**src/rtl/md_scheduler.sv**
```systemverilog
// Multiply/divide sequencer for the E stage: owns HI/LO, models mult/div latency, requests D-stage stall.
// Optional divider: define MD_DIV_EN to build div/divu; otherwise md_op 3/4 are no-ops.
module md_scheduler #(
  parameter int unsigned MULT_CYCLES = 5,
  parameter int unsigned DIV_CYCLES  = 10
) (
  input  logic        clk,
  input  logic        reset,
  input  logic [2:0]  md_op,
  input  logic [31:0] md_a,
  input  logic [31:0] md_b,
  input  logic        flush,
  output logic        busy,
  output logic        stall_req,
  output logic [31:0] hi,
  output logic [31:0] lo
);

  localparam int unsigned MAXC = (MULT_CYCLES > DIV_CYCLES) ? MULT_CYCLES : DIV_CYCLES;
  localparam int unsigned CW   = ($clog2(MAXC) > 4) ? $clog2(MAXC) : 4;

`ifdef MD_DIV_EN
  typedef enum logic [1:0] {S_IDLE, S_MULT, S_DIV} state_t;
`else
  typedef enum logic {S_IDLE, S_MULT} state_t;
`endif

  state_t        state, state_next;
  logic [CW-1:0] cnt;
  logic [31:0]   a_q, b_q;
  logic          sgn_q;

  logic          is_mul, is_div, start_mul, start_div, start_any, commit;
  logic [CW-1:0] cnt_load;
  logic [31:0]   res_hi, res_lo;
  logic          res_ok;
  logic [63:0]   ext_a, ext_b, product;

  assign busy = (state != S_IDLE);

  always_comb begin
    is_mul = (md_op == 3'd1) || (md_op == 3'd2);
`ifdef MD_DIV_EN
    is_div = (md_op == 3'd3) || (md_op == 3'd4);
`else
    is_div = 1'b0;
`endif
    start_mul = (state == S_IDLE) && !flush && is_mul;
    start_div = (state == S_IDLE) && !flush && is_div;
    start_any = start_mul || start_div;
    cnt_load  = start_div ? CW'(DIV_CYCLES - 1) : CW'(MULT_CYCLES - 1);
    commit    = busy && (cnt == '0);
    stall_req = busy || ((is_mul || is_div) && !flush);

    state_next = state;
    if (start_mul) state_next = S_MULT;
`ifdef MD_DIV_EN
    if (start_div) state_next = S_DIV;
`endif
    if (commit) state_next = S_IDLE;
  end

  // Sign-extend to 64 bits so a single multiplier serves both mult and multu.
  always_comb begin
    ext_a   = {{32{sgn_q & a_q[31]}}, a_q};
    ext_b   = {{32{sgn_q & b_q[31]}}, b_q};
    product = ext_a * ext_b;
  end

`ifdef MD_DIV_EN
  logic        a_neg, b_neg, div_zero;
  logic [31:0] a_mag, b_mag, q_mag, r_mag;

  // Divide magnitudes, then restore signs: quotient truncates toward zero,
  // remainder follows the dividend. 0x80000000 / -1 falls out as 0x80000000, 0.
  always_comb begin
    a_neg    = sgn_q & a_q[31];
    b_neg    = sgn_q & b_q[31];
    div_zero = (b_q == '0);
    a_mag    = a_neg ? -a_q : a_q;
    b_mag    = b_neg ? -b_q : b_q;
    if (div_zero) b_mag = 32'd1;
    q_mag    = a_mag / b_mag;
    r_mag    = a_mag % b_mag;
  end
`endif

  always_comb begin
    res_hi = product[63:32];
    res_lo = product[31:0];
    res_ok = 1'b1;
`ifdef MD_DIV_EN
    if (state == S_DIV) begin
      res_lo = (a_neg ^ b_neg) ? -q_mag : q_mag;
      res_hi = a_neg ? -r_mag : r_mag;
      res_ok = !div_zero;
    end
`endif
  end

  always_ff @(posedge clk) begin
    if (!reset) state <= S_IDLE;
    else        state <= state_next;
  end

  always_ff @(posedge clk) begin
    if (!reset) begin
      cnt <= '0;
      hi  <= '0;
      lo  <= '0;
    end else begin
      if (start_any) begin
        cnt   <= cnt_load;
        a_q   <= md_a;
        b_q   <= md_b;
        sgn_q <= (md_op == 3'd1) || (md_op == 3'd3);
      end else if (busy && cnt != '0) begin
        cnt <= cnt - 1'b1;
      end
      if (commit && res_ok) begin
        hi <= res_hi;
        lo <= res_lo;
      end
      if (state == S_IDLE && !flush) begin
        if (md_op == 3'd5) hi <= md_a;
        if (md_op == 3'd6) lo <= md_a;
      end
    end
  end

endmodule
```
**config.mk**
```make
export PLATFORM = ihp-sg13g2
export DESIGN_NAME = md_scheduler
export DESIGN_NICKNAME = d
export VERILOG_FILES = /design/src/rtl/md_scheduler.sv
export SDC_FILE = /design/constraint.sdc
export NUM_CORES = 2
export LEC_CHECK = 0
export ABC_AREA = 1
export BUFFER_PORTS_ARGS = -buffer_cell sg13g2_buf_2
export CAP_MARGIN = 20
export CORE_MARGIN = 24
export CORE_UTILIZATION = 35
export DETAILED_ROUTE_END_ITERATION = 6
export PLACE_DENSITY = 0.49
export SLEW_MARGIN = 20
export SYNTH_ARGS = -nofsm -noshare
export SYNTH_HDL_FRONTEND = slang
export SYNTH_SLANG_ARGS = --single-unit
```
**constraint.sdc**
```tcl
create_clock -name clk -period 5.8 [get_ports clk]
set_input_delay 1.16 -clock clk [delete_from_list [all_inputs] [get_ports clk]]
set_output_delay 1.16 -clock clk [all_outputs]
set_load 0.01 [all_outputs]
```
**ihp-sg13g2_excerpts/config.mk**
```make
# Excerpt of ihp-sg13g2/config.mk
# The design's config.mk overrides what is set with ?=.
export DONT_USE_CELLS += \
sg13g2_lgcp_1 \
sg13g2_sighold \
sg13g2_slgcp_1 \
sg13g2_dfrbp_2
export CORE_MARGIN ?= 17.5
export PLACE_DENSITY ?= 0.65
export MIN_ROUTING_LAYER    ?= Metal2
export MAX_ROUTING_LAYER    ?= Metal5
```
**ihp-sg13g2_excerpts/tech.lef**
```lef
# Excerpt of ihp-sg13g2/lef/sg13g2_tech.lef
LAYER Metal1
  TYPE ROUTING ;
  DIRECTION HORIZONTAL ;
  PITCH 0.42 ;
  WIDTH 0.16 ;
END Metal1
LAYER Metal2
  TYPE ROUTING ;
  DIRECTION VERTICAL ;
  PITCH 0.48 ;
  WIDTH 0.20 ;
END Metal2
LAYER Metal3
  TYPE ROUTING ;
  DIRECTION HORIZONTAL ;
  PITCH 0.42 ;
  WIDTH 0.20 ;
END Metal3
LAYER Metal4
  TYPE ROUTING ;
  DIRECTION VERTICAL ;
  PITCH 0.48 ;
  WIDTH 0.20 ;
END Metal4
LAYER Metal5
  TYPE ROUTING ;
  DIRECTION HORIZONTAL ;
  PITCH 0.42 ;
  WIDTH 0.20 ;
END Metal5
# Excerpt of ihp-sg13g2/lef/sg13g2_stdcell.lef
SITE CoreSite
  CLASS CORE ;
  SIZE 0.48 BY 3.78 ;
END CoreSite
```
**ihp-sg13g2_excerpts/setRC.tcl**
```tcl
# Excerpt of ihp-sg13g2/setRC.tcl
# kohm/um and pF/um, for estimates until the routed wires are extracted.
set_layer_rc -layer Metal2 -resistance 2.53519E-03 -capacitance 1.69121E-04
set_layer_rc -layer Metal3 -resistance 1.54329E-03 -capacitance 1.82832E-04
set_layer_rc -layer Metal4 -resistance 6.31424E-04 -capacitance 1.66454E-04
set_layer_rc -layer Metal5 -resistance 6.84051E-04 -capacitance 8.57431E-05
set_wire_rc -signal -resistance 2.07259E-03 -capacitance 1.73072E-04
set_wire_rc -clock -resistance 2.48603E-03 -capacitance 1.44812E-04
```
**ihp-sg13g2_excerpts/cells.lib**
```liberty
/* Excerpt of the cell library that the flow read, with its values unchanged. Cells: for some kinds
   of gate, the type with the most instances after synthesis. Some cells of the worst setup path
   after synthesis are included. Some of that path's arcs have their delay table, with only the
   index points near the path's slews and loads. Further tables are examples, with their first few
   index points only. Other cells, attributes and tables are omitted. */
/* ihp-sg13g2/lib/sg13g2_stdcell_typ_1p20V_25C.lib */
library (sg13g2_stdcell_typ_1p20V_25C) {
  delay_model : table_lookup;
  capacitive_load_unit (1,pf);
  leakage_power_unit : "1pW";
  time_unit : "1ns";
  voltage_unit : "1V";
  nom_temperature : 25;
  nom_voltage : 1.2;
  operating_conditions (sg13g2_stdcell_typ_1p20V_25C) {
    process : 1;
    temperature : 25;
    voltage : 1.2;
  }
  power_lut_template (POWER_7x7ds1) {
    variable_1 : input_transition_time;
    variable_2 : total_output_net_capacitance;
  }
  lu_table_template (TIMING_DELAY_7x7ds1) {
    variable_1 : input_net_transition;
    variable_2 : total_output_net_capacitance;
  }
  cell (sg13g2_a21oi_1) {
    area : 9.072;
    cell_leakage_power : 114.477;
    pin (Y) {
      direction : "output";
      function : "!((A1*A2)+B1)";
    }
    pin (A1) {
      direction : "input";
      capacitance : 0.00301392;
      rise_capacitance : 0.00298592;
      fall_capacitance : 0.00304192;
    }
    pin (A2) {
      direction : "input";
      capacitance : 0.00304949;
      rise_capacitance : 0.00309582;
      fall_capacitance : 0.00300316;
    }
    pin (B1) {
      direction : "input";
      capacitance : 0.00287829;
      rise_capacitance : 0.0029488;
      fall_capacitance : 0.00280779;
    }
  }
  cell (sg13g2_a21oi_2) {
    area : 14.5152;
    pin (Y) {
      direction : "output";
      function : "!((A1*A2)+B1)";
      timing () {
        related_pin : "A1";
        timing_sense : negative_unate;
        timing_type : combinational;
        cell_rise (TIMING_DELAY_7x7ds1) {
          index_1 ("0.0186, 0.0966, 0.174");
          index_2 ("0.001, 0.0468, 0.078");
          values ( \
            "0.0426892, 0.17852, 0.269002", \
            "0.0672979, 0.210893, 0.301835", \
            "0.0802396, 0.238021, 0.330107" \
          );
        }
      }
    }
    pin (A1) {
      direction : "input";
      capacitance : 0.00581304;
      rise_capacitance : 0.00575811;
      fall_capacitance : 0.00586796;
    }
    pin (A2) {
      direction : "input";
      capacitance : 0.00608028;
      rise_capacitance : 0.00617136;
      fall_capacitance : 0.0059892;
    }
    pin (B1) {
      direction : "input";
      capacitance : 0.00564011;
      rise_capacitance : 0.00578165;
      fall_capacitance : 0.00549856;
    }
  }
  cell (sg13g2_buf_16) {
    area : 45.36;
    pin (X) {
      direction : "output";
      function : "A";
      timing () {
        related_pin : "A";
        timing_sense : positive_unate;
        timing_type : combinational;
        cell_rise (TIMING_DELAY_7x7ds1) {
          index_1 ("0.0186, 0.0966");
          index_2 ("0.001, 0.3744");
          values ( \
            "0.0559696, 0.129942", \
            "0.09361, 0.168776" \
          );
        }
      }
    }
    pin (A) {
      direction : "input";
      capacitance : 0.0170499;
      rise_capacitance : 0.0173358;
      fall_capacitance : 0.016764;
    }
  }
  cell (sg13g2_dfrbpq_1) {
    area : 48.9888;
    pin (Q) {
      direction : "output";
      function : "IQ";
      timing () {
        related_pin : "CLK";
        timing_sense : non_unate;
        timing_type : rising_edge;
        cell_rise (TIMING_DELAY_7x7ds1) {
          index_1 ("0.0186, 0.0966");
          index_2 ("0.001, 0.0234");
          values ( \
            "0.156312, 0.221556", \
            "0.193883, 0.259702" \
          );
        }
      }
    }
    pin (CLK) {
      direction : "input";
      capacitance : 0.00276968;
      rise_capacitance : 0.00296935;
      fall_capacitance : 0.00253673;
    }
    pin (D) {
      direction : "input";
      capacitance : 0.00141962;
      rise_capacitance : 0.00140953;
      fall_capacitance : 0.00142972;
    }
    pin (RESET_B) {
      direction : "input";
      capacitance : 0.00508666;
      rise_capacitance : 0.00509659;
      fall_capacitance : 0.00507838;
    }
    ff (IQ,IQN) {
      clear : "RESET_B'";
      clocked_on : "CLK";
      next_state : "D";
    }
  }
  cell (sg13g2_inv_1) {
    area : 5.4432;
    cell_leakage_power : 63.0032;
    pin (Y) {
      direction : "output";
      function : "!(A)";
    }
    pin (A) {
      direction : "input";
      capacitance : 0.00286745;
      rise_capacitance : 0.0029192;
      fall_capacitance : 0.00281571;
    }
  }
  cell (sg13g2_nand2_1) {
    area : 7.2576;
    cell_leakage_power : 81.2456;
    pin (Y) {
      direction : "output";
      function : "!(A*B)";
      internal_power () {
        related_pin : "B";
        rise_power (POWER_7x7ds1) {
          index_1 ("0.0186, 0.0966, 0.174");
          index_2 ("0.001, 0.0234");
          values ( \
            "0.00191815, 0.00206323", \
            "0.00176814, 0.00192937", \
            "0.00188254, 0.00186873" \
          );
        }
      }
    }
    pin (A) {
      direction : "input";
      capacitance : 0.00288593;
      rise_capacitance : 0.00292764;
      fall_capacitance : 0.00284422;
    }
    pin (B) {
      direction : "input";
      capacitance : 0.00297812;
      rise_capacitance : 0.00309603;
      fall_capacitance : 0.0028602;
    }
  }
  cell (sg13g2_nand3_1) {
    area : 9.072;
    pin (Y) {
      direction : "output";
      function : "!(A*B*C)";
      timing () {
        related_pin : "B";
        timing_sense : negative_unate;
        timing_type : combinational;
        cell_fall (TIMING_DELAY_7x7ds1) {
          index_1 ("0.0186, 0.0966");
          index_2 ("0.001, 0.0234");
          values ( \
            "0.0533148, 0.188643", \
            "0.0793009, 0.223065" \
          );
        }
      }
    }
    pin (A) {
      direction : "input";
      capacitance : 0.00287977;
      rise_capacitance : 0.00291574;
      fall_capacitance : 0.0028438;
    }
    pin (B) {
      direction : "input";
      capacitance : 0.00300949;
      rise_capacitance : 0.00311491;
      fall_capacitance : 0.00290407;
    }
    pin (C) {
      direction : "input";
      capacitance : 0.00297917;
      rise_capacitance : 0.00310025;
      fall_capacitance : 0.00285809;
    }
  }
  cell (sg13g2_nor2_1) {
    area : 7.2576;
    cell_leakage_power : 82.9235;
    pin (Y) {
      direction : "output";
      function : "!(A+B)";
    }
    pin (A) {
      direction : "input";
      capacitance : 0.00304068;
      rise_capacitance : 0.00301218;
      fall_capacitance : 0.00306918;
    }
    pin (B) {
      direction : "input";
      capacitance : 0.00291906;
      rise_capacitance : 0.00299277;
      fall_capacitance : 0.00284534;
    }
  }
  cell (sg13g2_xnor2_1) {
    area : 14.5152;
    pin (Y) {
      direction : "output";
      function : "!(A^B)";
      timing () {
        related_pin : "A";
        timing_sense : non_unate;
        timing_type : combinational;
        cell_rise (TIMING_DELAY_7x7ds1) {
          index_1 ("0.0186, 0.0966");
          index_2 ("0.001, 0.0234");
          values ( \
            "0.0543961, 0.186415", \
            "0.0819378, 0.218583" \
          );
        }
      }
    }
    pin (A) {
      direction : "input";
      capacitance : 0.00562179;
      rise_capacitance : 0.00565498;
      fall_capacitance : 0.0055886;
    }
    pin (B) {
      direction : "input";
      capacitance : 0.00508831;
      rise_capacitance : 0.00510961;
      fall_capacitance : 0.00506701;
    }
  }
  cell (sg13g2_xor2_1) {
    area : 14.5152;
    cell_leakage_power : 184.817;
    pin (X) {
      direction : "output";
      function : "(A^B)";
      internal_power () {
        related_pin : "B";
        rise_power (POWER_7x7ds1) {
          index_1 ("0.0186, 0.0966");
          index_2 ("0.001, 0.0234, 0.039");
          values ( \
            "0.00742155, 0.00698425, 0.00675817", \
            "0.00669373, 0.00663575, 0.00648968" \
          );
        }
      }
    }
    pin (A) {
      direction : "input";
      capacitance : 0.00574527;
      rise_capacitance : 0.00581365;
      fall_capacitance : 0.00567688;
    }
    pin (B) {
      direction : "input";
      capacitance : 0.00513561;
      rise_capacitance : 0.00521677;
      fall_capacitance : 0.00505445;
    }
  }
}
```
=== After elaboration in Yosys (flattened, before gate mapping) ===
Index checks and enable logic that the tools add are counted.

* Flip-flop bits (word level): 134
* Latch bits: 0
* Memory bits (writable): 0
* Memory bits (read-only): 0
* Input bits: 70
* Output and inout port bits: 66
* Word-level logic and storage cells: 42
* Memories: 0

* Add/subtract/negate cells: 1
* Multiply operators: 1
* Div/mod/pow operators: 0
* Magnitude comparators: 0
* Equal/unequal tests: 5
* Shift-type cells: 0
* Mux-type cells: 8
* Bitwise logic cells: 4
* Reduce and logical (&&, ||, !) cells: 15

{| class="wikitable"
|+ Operators with widths
! cell !! number
|-
| $mux 32 || 6
|-
| $mul 33x33->64 || 1
|-
| $eq 3x2->1 const B || 2
|-
| $eq 3x3->1 const B || 2
|-
| $mux 3 || 2
|-
| $logic_and 1x1->1 || 5
|-
| $logic_not 4->1 || 1
|-
| $reduce_bool 4->1 || 1
|-
| $reduce_or 2->1 || 2
|-
| $sub 4x1->4 const B || 1
|-
| $eq 3x1->1 const B || 1
|-
| $logic_or 1x1->1 || 3
|-
| $and 1x1->1 || 2
|-
| $not 1->1 || 2
|-
| $reduce_and 2->1 || 1
|-
| $reduce_bool 2->1 || 1
|-
| $logic_not 1->1 || 1
|}

=== Logic depth before layout (Yosys ltp) ===
* Word-level depth: 5
* Mapped depth: 86

=== Least setup slack after synthesis ===
Ideal clock, no wire load.

* Path kind: register to register
* From: reg b_q[7]
* To: reg hi[31]
* Arrival time: 4898 ps
* Slack: 781 ps
* Stages on the path, launching flop included: 68
* Path buffers: 7
* Cell sequence: dfrbpq_1 > buf_16 > buf_16 > nand2_2 > xnor2_1 > xnor2_1 > xor2_1 > xnor2_1 > xnor2_1 > xnor2_1 > xnor2_1 > xor2_1 > nand2b_1 > buf_4 > nand3_1 > buf_8 > nand3_1 > nand3_1 > [... 32 more ...] > nand2_2 > nand2_2 > nand2_2 > nand2_2 > nand2_2 > nand2_2 > nand2_2 > nand2_2 > nand2_2 > nand2_2 > nand2_2 > nand2_2 > nand2_2 > nand2_2 > nand2_2 > nand3_1 > nand3_1 > a21oi_2

* Longest elaborated chain between the ends: 4

{| class="wikitable"
|+ Ends and longest elaborated chain
! element !! line !! RTL
|-
| from (decl) || 30 || <nowiki>logic [31:0] a_q, b_q;</nowiki>
|-
| from (signal assigned) || 115 || <nowiki>b_q <= md_b;</nowiki>
|-
| $mul 33x33->64 * || 67 || <nowiki>product = ext_a * ext_b;</nowiki>
|-
| $mux 32 * || 120 || <nowiki>if (commit && res_ok) begin</nowiki>
|-
| $mux 32 || 125 || <nowiki>if (md_op == 3'd5) hi <= md_a;</nowiki>
|-
| $mux 32 * || 124 || <nowiki>if (state == S_IDLE && !flush) begin</nowiki>
|-
| to (signal assigned) || 121 || <nowiki>hi <= res_hi;</nowiki>
|-
| to (signal assigned) || 125 ||
|-
| to (decl) || 15 || <nowiki>output logic [31:0] hi,</nowiki>
|}

Mark *: on every way between the ends. The rest lies on a longest branch, timed or not.
A chain may end at the register's enable or synchronous reset.

=== Final worst setup path ===
* From: reg b_q[6]
* To: reg hi[31]

Same word-level chain as after synthesis.

=== Cells and area after synthesis, for the excerpt's cell types ===
{| class="wikitable"
|+ Cells by type
! library cell !! number !! area of all instances (um^2)
|-
| nand2_1 || 1593 || 11561.4
|-
| xor2_1 || 1251 || 18158.5
|-
| inv_1 || 813 || 4425.3
|-
| xnor2_1 || 802 || 11641.2
|-
| a21oi_1 || 695 || 6305.0
|-
| nor2_1 || 680 || 4935.2
|-
| nand3_1 || 219 || 1986.8
|-
| dfrbpq_1 || 134 || 6564.5
|-
| buf_16 || 38 || 1723.7
|-
| a21oi_2 || 10 || 145.2
|-
| types not in the excerpt (26) || 2305 || 23355.9
|-
| total || 8540 || 90802.6
|}

=== Slew, load and delay along the worst setup path after synthesis ===
Ideal clock, no wire load.

* Path kind: register to register
* Launch clock arrival: 0.0000 ns

{| class="wikitable"
|+ Arcs
! library cell !! arc !! edge in and out !! input slew (ns) !! output load (pF) !! cell delay (ns) !! arrival at the output (ns)
|-
| dfrbpq_1 || CLK to Q || rise to rise || 0.0000 || 0.0173 || 0.1948 || 0.1948
|-
| buf_16 || A to X || rise to rise || 0.0798 || 0.0404 || 0.0934 || 0.2883
|-
| buf_16 || A to X || rise to rise || 0.0268 || 0.0461 || 0.0688 || 0.3571
|-
| nand2_2 || A to Y || rise to fall || 0.0258 || 0.0084 || 0.0463 || 0.4034
|-
| xnor2_1 || A to Y || fall to rise || 0.0386 || 0.0081 || 0.1037 || 0.5070
|-
| xnor2_1 || B to Y || rise to rise || 0.1031 || 0.0082 || 0.1241 || 0.6312
|-
| xor2_1 || B to X || rise to rise || 0.1080 || 0.0081 || 0.1507 || 0.7819
|-
| xnor2_1 || B to Y || rise to rise || 0.1003 || 0.0081 || 0.1230 || 0.9049
|-
| xnor2_1 || B to Y || rise to rise || 0.1067 || 0.0081 || 0.1248 || 1.0297
|-
| xnor2_1 || B to Y || rise to rise || 0.1077 || 0.0082 || 0.1256 || 1.1553
|-
| xnor2_1 || B to Y || rise to rise || 0.1091 || 0.0160 || 0.1744 || 1.3297
|-
| xor2_1 || B to X || rise to rise || 0.1676 || 0.0031 || 0.1382 || 1.4679
|-
| [... 44 more ...] || n/a || n/a || n/a || n/a || n/a || n/a
|-
| nand2_2 || A to Y || rise to fall || 0.0388 || 0.0083 || 0.0502 || 4.3592
|-
| nand2_2 || A to Y || fall to rise || 0.0424 || 0.0087 || 0.0384 || 4.3976
|-
| nand2_2 || A to Y || rise to fall || 0.0375 || 0.0083 || 0.0498 || 4.4474
|-
| nand2_2 || A to Y || fall to rise || 0.0423 || 0.0087 || 0.0384 || 4.4858
|-
| nand2_2 || A to Y || rise to fall || 0.0411 || 0.0083 || 0.0509 || 4.5366
|-
| nand2_2 || A to Y || fall to rise || 0.0423 || 0.0087 || 0.0384 || 4.5750
|-
| nand2_2 || A to Y || rise to fall || 0.0411 || 0.0083 || 0.0509 || 4.6259
|-
| nand2_2 || A to Y || fall to rise || 0.0421 || 0.0087 || 0.0383 || 4.6642
|-
| nand2_2 || A to Y || rise to fall || 0.0404 || 0.0057 || 0.0445 || 4.7087
|-
| nand3_1 || A to Y || fall to rise || 0.0348 || 0.0031 || 0.0369 || 4.7457
|-
| nand3_1 || B to Y || rise to fall || 0.0404 || 0.0059 || 0.0905 || 4.8362
|-
| a21oi_2 || A1 to Y || fall to rise || 0.0744 || 0.0014 || 0.0616 || 4.8977
|}

* Arrival time: 4.8977 ns
* Data required time: 5.6786 ns
* Slack: 0.7809 ns

==> reports/metrics.cfg <==
[critical_path]
cp_slowest_cell = dfrbpq_1
r2r_slack_ns = 0.24
start_kind = register
critPathMaxFanout = 5
critPathRequiredTime_ns = 6.00
crit_type = register to register
arrival_ns = 5.76
crit_top_cell = nand2_2
rr_startpoint = b_q[6]$_DFFE_PP_
ff2ff_path_depth = 62
cpPeakStageDelay_ns = 0.22
crit_path_end_kind = register
worstReg2RegEnd = hi[31]$_SDFF_PN0_

[status]
violations = max-fanout violations
status = finished with violations

[timing]
fin_crit_sh_pct = 95.90
period_minus_slack_ns = 5.562
finClkSkew_ns = 0.03982
drv_slew = 0
max_freq_mhz = 179.8
hold_viol = 0
setup_viol = 0
relSlewSlack_pct = 79.21
worst_pin_slew_ns = 0.5212
drv_fanout = 1
final.setup.tns_ns = 0
rsz0062_at_grt = yes

[yosys]
yosys_warnings = 1
synth_xor_area_share_pct = 32.82
ys_seq_area_share_pct = 7.229
ys_types = 36
synth_area_leaders = xor2_1, xnor2_1, nand2_1
synth_comb_area_leader = XOR/XNOR gates
synthCells = 8540
synth_area_um2 = 90810
yosys.area_share.simple_pct = 32.36
synth_area_leader_cell = xor2_1
synth.avg_cell_area_um2 = 10.63
yosysTopAreaCellShare_pct = 20.00
muxShareOfSynthArea_pct = 0.5795
ys_seq_elements = 134
synth_compound_gate_area_share_pct = 15.61

[detailed_routing]
metal3_length_um = 94270
via_count = 52939
vias_per_cell = 5.632
routed_wl_um = 234600
detail-route-antenna-nets = 0
wirelength_metal2_um = 129700
dr_wl_metal4_um = 10660
drc_errors = 0
dr.first_iter.drc_count = 2683
first_pass_iters = 5
wl_per_cell_um = 24.96

[grt]
grt_usage_pct = 9.499
grt_max_degree = 17
grt_pass1_vias = 50667
grt_pass1_wl_um = 348400
antenna_found_initial = 4
grt_overflow = 0

[place]
place_congestion = 0.4732
placedCellCount = 9257
hpwl_um = 206500
portBuffers = 135

[finish]
drive_gt1_share_pct = 7.768
nFillCells = 17575
final_cells = 9399
num-nets-final = 9464
synthToLayoutAreaGrowth_pct = 7.858
fin_util_pct = 37.97

[die]
row_count = 134
ios = 136
core-area_um2 = 258000
taps = 0
start_util_pct = 35.20
dieArea_um2 = 310700
die_w_um = 557.4
dieHeight_um = 557.4

[clock_network]
cts_tree = built
cts.sinks = 134
numCtsBuffers = 49
clk_latency_ns = 0.33
clk_pin_slew_ns = 0.02
root_buffer = buf_16
cts-htree-levels = 5
clockBufferDepth = 3
holdBufCountCts = 0

[worst_hold_path]
whs_path_depth = 2
hp-class = register to register
hp-start = cnt[1]$_SDFFE_PP0P_
whs_endpoint = cnt[1]$_SDFFE_PP0P_

[run]
maxCapViolations = 0

## final cells by class
cell class                      count  area, um^2  area share [%]
Multi-Input combinational cell   7113       74030           75.58
Timing Repair Buffer             1118        9431           9.629
Sequential cell                   134        6595           6.734
Inverter                          844        4654           4.752
Clock buffer                       49        2223           2.269
Tie cell                          134       972.5          0.9929
Clock inverter                      6       32.66         0.03335
Antenna cell                        1       5.443        0.005558
## cell usage after synthesis, drive strengths merged
cell type / instances
nand2: 1823
xor2: 1251
inv: 844
xnor2: 802
a21oi: 705
nor2: 697
buf: 447
and2: 343
o21ai: 315
nand2b: 272
a21o: 271
nand3: 219
nor2b: 157
dfrbpq: 134
a22oi: 119
nand3b: 34
nand4: 31
mux2: 29
nor3: 18
or2: 18
a221oi: 9
dlygate4sd2: 1
tiehi: 1
## layer usage
layer	share of wire (%)	track usage, %
Metal4	4.5	0.4928
Metal5	0.022	0
Metal3	40	14.28
Metal2	55	24.20
## worst max-delay path, delay by kind of cell, from the launching register on
| family | cells | cell delay, ns |
|---|---|---|
| AOI/OAI and AO/OA | 3 | 0.39 |
| and+or+nand+nor | 44 | 2.62 |
| buffers and inverters | 4 | 0.40 |
| xor gates and xnor gates | 11 | 1.80 |
| DFF | 1 | 0.22 |
## state kept, by name, summed over array words and instances (netlist names)
signal,cells
b_q,32
sgn_q,1
hi,32
lo,32
a_q,32
cnt,4
busy,1
## how the worst max path moves through the flow
stage                        end             start  cells after the start  slack [ns]
2_1_floorplan  hi[31]$_SDFF_PN0_  b_q[7]$_DFFE_PP_                     67        0.78
3_3_place_gp   hi[31]$_SDFF_PN0_  a_q[7]$_DFFE_PP_                     64        0.08
3_5_place_dp   hi[31]$_SDFF_PN0_  a_q[7]$_DFFE_PP_                     63        0.02
4_1_cts        hi[31]$_SDFF_PN0_  a_q[7]$_DFFE_PP_                     67        0.06
5_1_grt        hi[30]$_SDFF_PN0_  a_q[7]$_DFFE_PP_                     67       -0.30
6_report       hi[31]$_SDFF_PN0_  b_q[6]$_DFFE_PP_                     62        0.24
## layout by cell type (no fill, tap or decap), types with 4 or more instances in the layout
master    synthesis  routed
a22oi_1         119     119
nor3_1           18      18
inv_1           813     819
buf_16           38      51
nor2_2           17      20
inv_2            30      30
nand2b_2         16      17
a21oi_2          10      24
or2_2             4       4
xnor2_1         802     802
xor2_1         1251    1251
nand3b_1         34      34
buf_8            31      37
nor2_1          680     677
nand3_1         219     219
nand2_2         230     245
and2_1          341     341
buf_2            96     255
nand2b_1        256     255
a221oi_1          9       9
dfrbpq_2          0      17
nand4_1          31      31
buf_1           239     800
a21oi_1         695     681
buf_4            43      24
dfrbpq_1        134     117
tiehi             1     134
o21ai_1         315     315
or2_1            14      14
nand2_1        1593    1578
mux2_1           29      29
a21o_1          271     271
nor2b_1         154     154
## timing repair
item / CTS / global route
gates resized for setup: 0 / 92
setup endpoints to repair: 0 / 20
setup buffers: 0 / 86
## metrics by stage
step | setup slack (ns) | instance area, um^2 | hold slack, ns
3_5_place_dp | 0.02310 | 94680 | 0.2832
4_1_cts | 0.06494 | 96930 | 0.3089
3_3_place_gp | 0.07818 | 94680 | 0.2799
6_report | 0.2376 | 97940 | 0.3115
2_1_floorplan | 0.7809 | 91770 | 0.2660
5_1_grt | -0.3019 | 97940 | 0.3235
## cells by family after synthesis
| kind of cell | after synthesis |
|---|---|
| AO/OA/AOI/OAI | 1419 |
| XOR/XNOR | 2053 |
| buffers and inverters | 1292 |
| flip-flops | 134 |
| multiplexers | 29 |
| other | 1 |
| AND/OR/NAND/NOR | 3612 |
Power is not shown: default switching activity piles up to over one toggle a cycle in this logic, so the estimate is an artifact.
